## config.mk

```make
export PLATFORM = asap7
export DESIGN_NAME = bus_arbiter
export DESIGN_NICKNAME = d
export VERILOG_FILES = /design/src/rtl/bus_arbiter_pkg.sv /design/src/rtl/bus_arbiter_rr_pick.sv /design/src/rtl/bus_arbiter.sv
export SDC_FILE = /design/constraint.sdc
export NUM_CORES = 1
export LEC_CHECK = 0
export BUFFER_PORTS_ARGS = -buffer_cell BUFx4_ASAP7_75t_R
export CAP_MARGIN = 0
export CORE_UTILIZATION = 50
export CORNER = BC
export CTS_BUF_LIST = BUFx4_ASAP7_75t_R BUFx8_ASAP7_75t_R BUFx16f_ASAP7_75t_R
export CTS_CLUSTER_DIAMETER = 10
export CTS_CLUSTER_SIZE = 25
export DETAILED_ROUTE_END_ITERATION = 10
export PLACE_DENSITY_LB_ADDON = 0.05
export SKIP_LAST_GASP = 1
export SLEW_MARGIN = 0
export SYNTH_ARGS = -nofsm -noshare
export SYNTH_HDL_FRONTEND = slang
export SYNTH_HIERARCHICAL = 1
export SYNTH_MINIMUM_KEEP_SIZE = 0
export SYNTH_SLANG_ARGS = --single-unit
export TNS_END_PERCENT = 1
```

## constraint.sdc

```tcl
# times in ps, capacitances in fF
create_clock -name clk -period 1170 [get_ports clk]
set_clock_uncertainty 10 [all_clocks]
set_input_delay 175.5 -clock clk [delete_from_list [all_inputs] [get_ports clk]]
set_output_delay 175.5 -clock clk [all_outputs]
set_load 5 [all_outputs]
```

## src/rtl/bus_arbiter_pkg.sv

```systemverilog
// Shared constants, state encoding and helpers for the 10-source bus arbiter.
package bus_arbiter_pkg;

    localparam int NUM_SOURCES      = 10;
    localparam int ID_WIDTH         = 4;
    localparam int DEFAULT_MAX_HOLD = 4;

    typedef enum logic {
        IDLE = 1'b0,
        OWN  = 1'b1
    } state_t;

    function automatic logic [NUM_SOURCES-1:0] onehot(input logic [ID_WIDTH-1:0] id);
        logic [NUM_SOURCES-1:0] one;
        one    = NUM_SOURCES'(1);
        onehot = one << id;
    endfunction

endpackage

```

## src/rtl/bus_arbiter_rr_pick.sv

```systemverilog
// Combinational round-robin search: first eligible index after the pointer, wrapping 9 -> 0.
module rr_pick
    import bus_arbiter_pkg::*;
(
    input  logic [NUM_SOURCES-1:0] req,
    input  logic [ID_WIDTH-1:0]    pointer,
    input  logic [NUM_SOURCES-1:0] exclude,
    output logic [ID_WIDTH-1:0]    winner,
    output logic                   found
);

    logic [NUM_SOURCES-1:0] eligible;
    logic [ID_WIDTH:0]      sum;
    logic [ID_WIDTH-1:0]    cand;

    // Offsets 1..NUM_SOURCES so the pointer itself is examined last.
    always_comb begin
        eligible = req & ~exclude;
        winner   = '0;
        found    = 1'b0;
        sum      = '0;
        cand     = '0;
        for (int i = 1; i <= NUM_SOURCES; i++) begin
            sum  = {1'b0, pointer} + (ID_WIDTH+1)'(i);
            cand = (sum >= (ID_WIDTH+1)'(NUM_SOURCES)) ?
                   ID_WIDTH'(sum - (ID_WIDTH+1)'(NUM_SOURCES)) : sum[ID_WIDTH-1:0];
            if (!found && eligible[cand]) begin
                found  = 1'b1;
                winner = cand;
            end
        end
    end

endmodule

```

## src/rtl/bus_arbiter.sv

```systemverilog
// Round-robin owner of the internal 8-bit bus with bounded hold and one-hot registered selects.
module bus_arbiter
    import bus_arbiter_pkg::*;
#(
    parameter int MAX_HOLD = DEFAULT_MAX_HOLD
) (
    input  logic                   clk,
    input  logic                   reset,
    input  logic [NUM_SOURCES-1:0] req,
    input  logic                   hold,
    output logic                   select_0,
    output logic                   select_1,
    output logic                   select_2,
    output logic                   select_3,
    output logic                   select_4,
    output logic                   select_5,
    output logic                   select_6,
    output logic                   select_7,
    output logic                   select_8,
    output logic                   select_9,
    output logic                   gnt_valid,
    output logic [ID_WIDTH-1:0]    gnt_id
);

    localparam int CNT_W = $clog2(MAX_HOLD + 1);

    state_t                 state;
    logic [ID_WIDTH-1:0]    owner;
    logic [ID_WIDTH-1:0]    pointer;
    logic [CNT_W-1:0]       hold_cnt;
    logic [NUM_SOURCES-1:0] sel;

    logic [NUM_SOURCES-1:0] owner_mask;
    logic [NUM_SOURCES-1:0] exclude;
    logic                   keep;
    logic                   forced;
    logic [ID_WIDTH-1:0]    pick_id;
    logic                   pick_found;

    // The owner is skipped on a forced release only when someone else is waiting.
    always_comb begin
        owner_mask = onehot(owner);
        keep       = (state == OWN) && hold && req[owner] && (hold_cnt < CNT_W'(MAX_HOLD));
        forced     = (state == OWN) && hold && req[owner] && (hold_cnt == CNT_W'(MAX_HOLD));
        exclude    = (forced && |(req & ~owner_mask)) ? owner_mask : '0;
    end

    rr_pick u_rr_pick (
        .req     (req),
        .pointer (pointer),
        .exclude (exclude),
        .winner  (pick_id),
        .found   (pick_found)
    );

    always_ff @(posedge clk or posedge reset) begin
        if (reset) begin
            state     <= IDLE;
            owner     <= '0;
            pointer   <= ID_WIDTH'(NUM_SOURCES - 1);
            hold_cnt  <= '0;
            sel       <= '0;
            gnt_valid <= 1'b0;
        end else if (keep) begin
            hold_cnt <= hold_cnt + CNT_W'(1);
        end else if (pick_found) begin
            state     <= OWN;
            owner     <= pick_id;
            pointer   <= pick_id;
            hold_cnt  <= CNT_W'(1);
            sel       <= onehot(pick_id);
            gnt_valid <= 1'b1;
        end else begin
            state     <= IDLE;
            owner     <= '0;
            hold_cnt  <= '0;
            sel       <= '0;
            gnt_valid <= 1'b0;
        end
    end

    // Owner register is cleared whenever the bus is idle, so it doubles as gnt_id.
    assign gnt_id   = owner;
    assign select_0 = sel[0];
    assign select_1 = sel[1];
    assign select_2 = sel[2];
    assign select_3 = sel[3];
    assign select_4 = sel[4];
    assign select_5 = sel[5];
    assign select_6 = sel[6];
    assign select_7 = sel[7];
    assign select_8 = sel[8];
    assign select_9 = sel[9];

endmodule

```

---- Yosys cells after proc, flatten, opt, wreduce, memory -nomap -nowiden ----
Cells that the tools add are included.
cells by class
  $add $sub $neg .......................... 21
  $lt $le $gt $ge ......................... 22
  equality and inequality tests ........... 1
  shift operators ......................... 2
  mux-type cells .......................... 58
  bitwise operators ....................... 5
  reductions and logical operators ........ 25
operator list
  cell                                                                    number
  4-bit 2-to-1 mux                                                        21
  4-bit by 5-bit < comparator with 1-bit output (second input constant)   11
  5-bit by 4-bit >= comparator with 1-bit output (second input constant)  10
  1-bit binary-select mux with 4-bit select                               11
  4-bit subtractor (second input constant)                                10
  1-bit 2-to-1 mux                                                        23
  4-bit by 3-bit adder with 5-bit output (second input constant)          4
  10-bit AND                                                              2
  10-bit 2-to-1 mux                                                       2
  10-bit inverter                                                         2
  1-bit by 4-bit left shift with 10-bit output (first input constant)     2
  4-bit by 4-bit adder with 5-bit output (second input constant)          3
  1-bit logical AND                                                       14
  4-bit by 2-bit adder with 5-bit output (second input constant)          2
  10-bit OR reduction                                                     1
  1-bit logical NOT                                                       9
  4-bit by 1-bit adder with 5-bit output (second input constant)          1
  3-bit by 1-bit adder with 3-bit output (second input constant)          1
  3-bit == test (second input constant)                                   1
  3-bit < comparator (second input constant)                              1
  3-bit 2-to-1 mux                                                        1
  2-bit AND reduction                                                     1
  1-bit inverter                                                          1
word-level totals
  register bits ........................... 22
  bits of input ports ..................... 13
  output and inout port bits .............. 15
  word-level logic and storage cells ...... 139

---- Logic depth before layout (Yosys ltp) ----
Gate-level depths: netlist (run 1).
  word-level depth ........................ 40
  mapped depth ............................ 23
  depth with buffers taken out ............ 20

---- Hierarchy ----
Netlist (run 1), hierarchy kept.
by module, submodules not included
  module       instances  cells an instance  area an instance (µm²)  seq. area each (µm²)
  rr_pick      1          310                32.178                  0.000
  bus_arbiter  1          181                23.386                  8.340

---- Worst setup path before layout (run 1) ----
No wires, ideal clock.
  path kind ............................... in2reg
  from .................................... input port req[8]
  to ...................................... register sel[4]
  library setup time ...................... 15.3 ps
  data arrival time ....................... 595.0 ps
  data required time ...................... 1144.7 ps
  path slack .............................. 549.7 ps
  cell stages on the path ................. 21
  path buffers ............................ 1
  path through ............................ AND2x2 > AO21x1 > AND4x1 > AO31x2 > OA31x2 > AND5x1 > INVx1 > AND4x1 > OR4x1 > OA21x2 > AO32x1 > OR4x1 > OR4x2 > NOR3x1 > OA21x2 > OR4x2 > BUFx2 > NAND2x1 > OR4x1 > AO21x1 > OAI21x1
between the ends
  longest elaborated chain between the ends .. 40
  elaborated cells between the ends (all ways) .. 71
  classes of those cells .................. 1 x shift; 44 x mux; 3 x bitwise; 23 x reduce/logical
ends and longest elaborated chain
  item                                              RTL line                   text
  start: declaration                                bus_arbiter.sv:9           input logic [NUM_SOURCES-1:0] req,
  1-bit binary-select mux with 4-bit select         bus_arbiter.sv:44          forced = (state == OWN) && hold && req[owner] && (hold_cnt == CNT_W'(MAX_HOLD));
  1-bit 2-to-1 mux (not written as such)            bus_arbiter.sv:44
  1-bit logical AND (2 in series)                   bus_arbiter.sv:44
  1-bit logical AND (*)                             bus_arbiter.sv:45          exclude = (forced && |(req & ~owner_mask)) ? owner_mask : '0;
  10-bit 2-to-1 mux (*)                             bus_arbiter.sv:45
  named net exclude[6]                              bus_arbiter.sv:34          logic [NUM_SOURCES-1:0] exclude;
  10-bit inverter (*)                               bus_arbiter_rr_pick.sv:18  eligible = req & ~exclude;
  10-bit AND (*)                                    bus_arbiter_rr_pick.sv:18
  (+25 left out)                                    --
  1-bit logical AND                                 bus_arbiter_rr_pick.sv:27  if (!found && eligible[cand]) begin
  1-bit 2-to-1 mux                                  bus_arbiter_rr_pick.sv:27
  1-bit logical NOT                                 bus_arbiter_rr_pick.sv:27
  1-bit logical AND                                 bus_arbiter_rr_pick.sv:27
  4-bit 2-to-1 mux (*)                              bus_arbiter_rr_pick.sv:27
  named net pick_id[2]                              bus_arbiter.sv:37          logic [ID_WIDTH-1:0] pick_id;
  1-bit by 4-bit left shift with 10-bit output (*)  bus_arbiter_pkg.sv:16      onehot = one << id;
  10-bit 2-to-1 mux (*)                             bus_arbiter.sv:66          end else if (pick_found) begin
  end signal: assignment                            bus_arbiter.sv:71          sel <= onehot(pick_id);
  end: declaration                                  bus_arbiter.sv:31          logic [NUM_SOURCES-1:0] sel;
Mark *: on every way through the listed nets, which the timed path passes. The rest lies on a longest branch. The select of a mux whose other input is x is not followed.
A chain may end at the register's enable or synchronous reset.

---- Final worst setup path (run 1) ----
  from .................................... input port req[5]
  to ...................................... register sel[7]
The elaborated chain is that of the path after synthesis.

==> results_dict.tcl, run 1 <==
set metrics [dict create \
    dieWidth_um 12.5 \
    cts_tree "done" \
    ys_types 49 \
    cts_made_buffers 3 \
    cts_htree_levels 1 \
    fin_ws_ps 523 \
    grtUsageTotal_pct 9.70 \
    antennaDiodeCount 0 \
    r2r_start "gnt_id[0]" \
    grt_pass1_vias 4082 \
    initial_core_util_pct 51.7 \
    die_area_um2 157 \
    wl_m2_um 482 \
    syn_to_final_growth_pct 4.99 \
    wirelength_um 1290 \
    wl_m3_um 663 \
    cts_repair_resize_count 0 \
    pre_cts_ws_ps 485 \
    finalMaxSlewViolations 0 \
    startpoint_type "input pin" \
    tns_ps 0 \
    rsz0062_at_grt "no" \
    seq_area_frac_synth_pct 15.0 \
    dieHeight_um 12.5 \
    firstDrtPassIters 4 \
    synth_seq_cells 22 \
    netlist_area_um2 55.6 \
    final_nets 526 \
    postRouteAntennaNets 0 \
    core-area_um2 107 \
    startpoint "req[5]" \
    placedCellCount 584 \
    drc_errors 0 \
    viasPerCell 7.88 \
    clkLatencyLatePin_ps 39 \
    dr.first_iter.drc_count 123 \
    fp-row-count 38 \
    dpl.hpwl_um 1000 \
    grt_max_degree 39 \
    wl_per_cell_um 2.19 \
    required_ps 1185 \
    hold_buffers 0 \
    postCtsSetupBuffers 0 \
    tightest_slew_ps 174 \
    critical_path_class "in -> reg" \
    grt.overflow.total 0 \
    fin_crit_ps 647 \
    hp-class "reg -> reg" \
    portBuffers 27 \
    end_kind "register" \
    layout.cells.non_filler 588 \
    grt_pass1_wl_um 2050 \
    synthFlopType "DFFASRHQNx1" \
    globalplace.congestion 0.572 \
    wl_m4_um 109 \
    drive_above_1_share_pct 28.9 \
    finalHoldViolCount 0 \
    clk_pin_slew_ps 18 \
    clock_sinks 22 \
    vias 4631 \
    cp_max_fo 21 \
    synth_cells 491 \
    status "completed" \
    final-setup-viol-count 0 \
    max_slew_margin_pct 45.5 \
    fin_crit_sh_pct 55.3 \
    clock.fmax_mhz 1550 \
    yosysWarnings 33 \
    worstHoldStart "sel[1]" \
    syn_avg_cell_area_um2 0.113 \
    async_flop_share_pct 100 \
    clockRootBuffer "BUFx4" \
    clockBufferDepth 2 \
    pin_count 28 \
    cp.arrival_ps 662 \
    maxCapViolations 0 \
]
flip-flops by register name, summed over array words and instances (netlist names):
name,cells
pointer,4
hold_cnt,3
sel,10
state,1
gnt_id,4
area by class of cell:
cell class | count | area [um2]
Fill cell | 619 | 49.1
Multi-Input combinational cell | 376 | 40.7
Sequential cell | 22 | 8.34
Timing Repair Buffer | 30 | 3.02
Inverter | 58 | 2.65
Tap cell | 76 | 2.22
Tie cell | 22 | 0.962
Clock buffer | 4 | 0.481
logic make-up (layout without fill, tap and decap cells):
group           Yosys count  count (layout)  share of synthesized area [%]
other cells               1              22                         0.0787
xor+xnor                  7               7                           2.02
compound gates          148             148                           32.0
flops                    22              22                           15.0
buf+inv                  92              92                           11.7
simple gates            220             220                           38.9
fa+ha+maj                 1               1                          0.236
critical path, stage by stage:
cell and delay [ps]:
BUFx4 18, NAND2x1 6, OA211x2 30, AOI211x1 18, AO31x2 40, OA31x2 40
AND5x1 36, OR3x1 16, NAND2x1 16, AO32x1 33, OR4x1 36, OR3x1 23
OR4x2 39, NOR3x1 17, OA21x2 20, OR4x2 21, NAND2x1 16, OR4x1 29
AO21x1 18, OAI21x1 6
cells in the mapped netlist (all sizes together), types with 4 or more instances:
cell       number  area, um2
OA21           15       1.53
NOR3            5      0.933
AO22            5      0.656
OR2            10      0.875
AOI211         10       1.75
OAI21          20       2.33
AO32           12       1.40
AND2           41       3.70
OA31            6       1.31
DFFASRHQN      22       8.34
AOI22           6      0.875
OR4            23       2.41
NAND3           6      0.962
AO21           44       3.86
INV            58       2.65
AND5            4      0.642
OR3            27       2.38
XOR2            4      0.642
NAND2          33       3.00
OA211          10       1.17
AND3           32       2.92
BUF            34       3.86
AOI21          10       1.17
AND4           17       1.75
NOR2           21       1.95
per-stage QoR:
step           cell area, um2  hold slack [ps]  util [%]
6_report                 58.3             28.1      54.3
2_1_floorplan            56.5             26.9         -
4_1_cts                  58.3             28.2      54.3
5_1_grt                  58.3             28.6      54.3
3_3_place_gp             57.9             27.8      53.8
3_5_place_dp             57.9             28.1      53.8
worst paths after layout:
kind / slack [ps] / endpoint / cells after the start
worst max-delay path: 523 / sel[7] / 20
worst min-delay path: 28 / sel[1] / 1
worst max register to register: 580 / sel[5] / 19
worst min register to register: 28 / sel[1] / 1
max in group asynchronous: 935 / pointer[3] / 2
min in group asynchronous: 163 / sel[2] / 2
cell usage in the layout, fill, tap and decap left out, types with 4 or more instances in the layout:
cell	netlist	final
OR3x1	26	26
NAND2x1	31	31
AOI22x1	6	6
OA31x2	6	6
NAND3x1	6	6
AOI211x1	10	10
AOI21x1	10	10
INVx2	8	8
AND2x2	39	39
DFFASRHQNx1	22	22
OA211x2	10	10
OR4x1	19	19
XOR2x2	4	4
NOR2x1	19	19
INVx1	50	50
AND4x1	16	16
AO21x1	43	43
OR2x2	10	10
AND3x1	31	31
AO32x1	12	12
OAI21x1	20	20
NOR3x1	4	4
OR4x2	4	4
AO22x1	5	5
TIEHIx1	1	22
BUFx4	0	30
OA21x2	15	15
layer usage:
metal / up-vias / global-route usage, % / part of all wire (%)
M1: 1791 / - / -
M6: 0 / 0 / 0
M2: 2508 / 22.6 / 37
M3: 290 / 20.8 / 51
M4: 42 / 1.09 / 8.4
M5: 0 / 2.12 / 2.6
M7: - / 0 / 0
Power of run 1 is not shown: default switching activity piles up to over one toggle a cycle in this logic, so the estimate is an artifact.
==> inputs of run 2 (changes only) <==
- clock period: 1170 -> 670 ps (I/O delays scaled with it)
==> run 2 against run 1 <==
Sequential cell count unchanged. Global-route usage up 0.22 points. Count of clock-buffer cells in the layout unchanged. Design area up 0.30%. Utilization up 0.16 points. Largest cell class unchanged.
==> results_dict.tcl, run 2 (synthesis results as in run 1) <==
set metrics [dict create \
    postCtsSetupBuffers 0 \
    maxCapViolations 0 \
    drc_errors 0 \
    layout_common_cells "50 x INVx1, 43 x AO21x1, 39 x AND2x2, 31 x NAND2x1, 31 x AND3x1" \
    cp.arrival_ps 595 \
    fin_area_um2 58.5 \
    grt_pass1_wl_um 2100 \
    place_area_um2 58.0 \
    max_slew_margin_pct 54.4 \
    die_area_um2 157 \
    tightest_slew_ps 146 \
    largest_reg_flops 10 \
    layout_commonest_cell "INVx1" \
    dieWidth_um 12.5 \
    initial_core_util_pct 51.7 \
    cts_htree_levels 1 \
    wirelength_um 1320 \
    hold_buffers 0 \
    drive_above_1_share_pct 29.2 \
    cts_tree "done" \
    postRouteAntennaNets 0 \
    wl_per_cell_um 2.24 \
    fin_crit_ps 578 \
    clockRootBuffer "BUFx4" \
    startpoint_type "register" \
    top_register "sel" \
    clk_pin_slew_ps 19 \
    rsz0062_at_grt "no" \
    firstDrtPassIters 4 \
    tns_ps 0 \
    globalplace.congestion 0.578 \
    post-route-util_pct 54.4 \
    core-area_um2 107 \
    dieHeight_um 12.5 \
    dpl.hpwl_um 1050 \
    clock.fmax_mhz 1730 \
    finalMaxSlewViolations 0 \
    pin_count 28 \
    end_kind "register" \
    cp_max_fo 18 \
    viasPerCell 7.83 \
    portBuffers 27 \
    final-setup-viol-count 0 \
    fp-row-count 38 \
    cts_repair_resize_count 0 \
    grt_pass1_vias 4201 \
    required_ps 687 \
    grt_max_degree 25 \
    clkLatencyLatePin_ps 40 \
    cts_made_buffers 3 \
    finalHoldViolCount 0 \
    critical_path_class "reg -> reg" \
    status "completed" \
    antennaDiodeCount 0 \
    clock_sinks 22 \
    dr.first_iter.drc_count 130 \
    syn_to_final_growth_pct 5.30 \
    fin_crit_sh_pct 86.3 \
    vias 4622 \
    final_nets 528 \
    grtUsageTotal_pct 9.92 \
    clockBufferDepth 2 \
    grt.overflow.total 0 \
    hp-class "reg -> reg" \
]
-- run 2: path summary, 6_finish.rpt --
check | end | from | slack (ps) | cells after the start
setup / recovery | sel[7] | gnt_id[1] | 92 | 19
hold / removal | sel[9] | sel[9] | 28 | 1
setup reg to reg | sel[7] | gnt_id[1] | 92 | 19
hold reg to reg | sel[9] | sel[9] | 28 | 1
max in group asynchronous | pointer[3] | reset | 508 | 2
min in group asynchronous | sel[5] | reset | 88 | 2
-- run 2: cell type report --
cell class | instances | area [um2]
repair buffers | 32 | 3.19
tie cells | 22 | 0.962
inverters | 58 | 2.65
clock buffers | 4 | 0.481
well taps | 76 | 2.22
flip-flops and latches | 22 | 8.34
fillers | 674 | 49.0
multi-input cells | 376 | 40.7
-- run 2: through the flow --
step | std cells | hold WS (ps) | worst slack (ps)
4_1_cts | 590 | 28.3 | 97.7
6_report | 590 | 28.2 | 92.0
2_1_floorplan | 512 | 26.9 | 125
3_5_place_dp | 586 | 27.9 | 91.1
3_3_place_gp | 586 | 27.8 | 95.6
5_1_grt | 590 | 29.2 | 78.5
-- run 2: layer usage --
| layer | wire length (um) | up-vias | track usage, % |
|---|---|---|---|
| M5 | 32 | 0 | 2.02 |
| M2 | 517 | 2555 | 23.1 |
| M7 | 0 | - | 0 |
| M1 | - | 1795 | - |
| M6 | 0 | 0 | 0 |
| M4 | 93 | 30 | 1.07 |
| M3 | 679 | 242 | 21.5 |
-- run 2: critical path: stages (launching register included) --
cell         delay, ps
DFFASRHQNx1         86
AND2x2              37
AO22x1              21
AO32x1              25
NAND3x1             15
OA31x2              30
AND5x1              36
OR3x1               16
NAND2x1             16
AO32x1              33
OR4x1               36
OR3x1               23
OR4x2               39
NOR3x1              17
OA21x2              20
OR4x2               21
NAND2x1             16
OR4x1               29
AO21x1              19
OAI21x1              6
Power of run 2 is left out for the same reason.
==> inputs of run 3 (changes only) <==
- CORE_UTILIZATION: 50 -> 62
==> run 3 against run 2 <==
Count of clock-buffer cells in the layout decreased by 1. Wire length down 7.6%. Global-route usage rose by 1.1 points. Design area is 0.42% lower. First-iteration DRC count down 2.3%. Sequential cell count unchanged. Non-clock buffer count increased by 1. Die area is 16% lower. Critical path depth unchanged. Hold slack worse by 0.47 ps. Maximum frequency grew 2.7%. Sequential share of layout area rose by 0.061 points. Critical path type unchanged. Critical endpoint is now sel[4]. Largest cell class unchanged. Highest routed layer unchanged.
==> results_dict.tcl, run 3 (synthesis results as in run 1) <==
set metrics [dict create \
    cts_htree_levels 1 \
    syn_to_final_growth_pct 4.86 \
    crit_slowest_cell "DFFASRHQNx1" \
    dr.first_iter.drc_count 127 \
    core-area_um2 86.3 \
    dieWidth_um 11.5 \
    drive_above_1_share_pct 29.3 \
    cp.arrival_ps 579 \
    cts_tree "done" \
    grt_pass1_vias 4063 \
    maxCapViolations 0 \
    dieHeight_um 11.5 \
    initial_core_util_pct 64.4 \
    hold_buffers 0 \
    hp-class "reg -> reg" \
    cts_made_buffers 3 \
    wl_per_cell_um 2.10 \
    dpl.hpwl_um 977 \
    layout_common_cells "50 x INVx1, 43 x AO21x1, 39 x AND2x2, 31 x NAND2x1, 31 x AND3x1" \
    cts_repair_resize_count 0 \
    r2r_start "gnt_id[0]" \
    clk_pin_slew_ps 19 \
    clock.fmax_mhz 1780 \
    die_area_um2 131 \
    grtUsageTotal_pct 11.1 \
    clkLatencyLatePin_ps 40 \
    grt_max_degree 30 \
    fin_crit_sh_pct 84.0 \
    firstDrtPassIters 4 \
    viasPerCell 8.05 \
    finalMaxSlewViolations 0 \
    status "completed" \
    antennaDiodeCount 0 \
    critical_path_class "reg -> reg" \
    worstPathCellList "AND2x2 > AO22x1 > AO32x1 > NAND3x1 > OA31x2 > AND5x1 > OR3x1 > NAND2x1 > AO32x1 > OR4x1 > OR3x1 > OR4x2 > NOR3x1 > OA21x2 > OR4x2 > NAND2x1 > OR4x1 > AO21x1 > OAI21x1" \
    clock_sinks 22 \
    required_ps 686 \
    wirelength_um 1220 \
    pin_count 28 \
    tns_ps 0 \
    grt_pass1_wl_um 1980 \
    fin_crit_ps 563 \
    grt.overflow.total 0 \
    final-setup-viol-count 0 \
    startpoint_type "register" \
    fp-row-count 34 \
    startpoint "gnt_id[0]" \
    postRouteAntennaNets 0 \
    final_nets 529 \
    layout.cells.non_filler 583 \
    largest_reg_flops 10 \
    clockRootBuffer "BUFx4" \
    globalplace.congestion 0.652 \
    tightest_slew_ps 140 \
    end_kind "register" \
    rsz0062_at_grt "no" \
    max_slew_margin_pct 56.2 \
    clockBufferDepth 2 \
    layout_commonest_cell "INVx1" \
    drc_errors 0 \
    worstHoldStart "sel[0]" \
    cp_max_fo 12 \
    portBuffers 27 \
    vias 4694 \
    postCtsSetupBuffers 0 \
    top_register "sel" \
    placedCellCount 579 \
    cp_slowest_stage_delay_ps 75 \
    finalHoldViolCount 0 \
]
## run 3: changes by cell type in the layout (fill, tap and decap cells not counted)
cell / previous run / this run
BUFx3: 5 / 6
INVx3: 0 / 1
BUFx8: 1 / 0
## run 3: per-layer routing
metal | vias to the layer above | track usage (%) | routed length, um | share of wire, %
M5 | 0 | 1.27 | 22 | 1.8
M3 | 363 | 22.6 | 600 | 49
M2 | 2505 | 27.0 | 445 | 36
M1 | 1797 | - | - | -
M6 | 0 | 0 | 0 | 0
M7 | - | 0 | 0 | 0
M4 | 29 | 2.46 | 155 | 13
## run 3: path summary, 6_finish.rpt
kind / end / slack, ps / depth (start not counted)
max: sel[4] / 107 / 19
min: sel[0] / 28 / 1
max reg2reg: sel[4] / 107 / 19
min reg2reg: sel[0] / 28 / 1
max in group asynchronous: pointer[3] / 511 / 2
min in group asynchronous: sel[8] / 88 / 2
## run 3: metrics by stage
stage,hold WS [ps],area (um2),util (%),setup slack [ps]
after floorplan,26.9,56.5,-,125
after global placement,27.7,57.9,67.1,101
after detailed placement,28.2,57.9,67.1,95.1
after CTS,28.3,58.3,67.5,114
after global routing,29.5,58.3,67.5,93.5
final,27.8,58.3,67.5,107
## run 3: layout make-up
type	count	area [um2]
multi-input cells	376	40.7
fillers	514	28.0
flip-flops and latches	22	8.34
repair buffers	33	3.28
inverters	58	2.65
well taps	68	1.98
tie cells	22	0.962
clock buffers	3	0.306
clock inverters	1	0.0729
## run 3: critical path: cells and delay by family, from the launching register on
kind / cells / cell delay (ps)
and+or+nand+nor: 12 / 301
AOI/OAI and AO/OA: 7 / 154
DFF: 1 / 75
Power of run 3 is left out for the same reason.
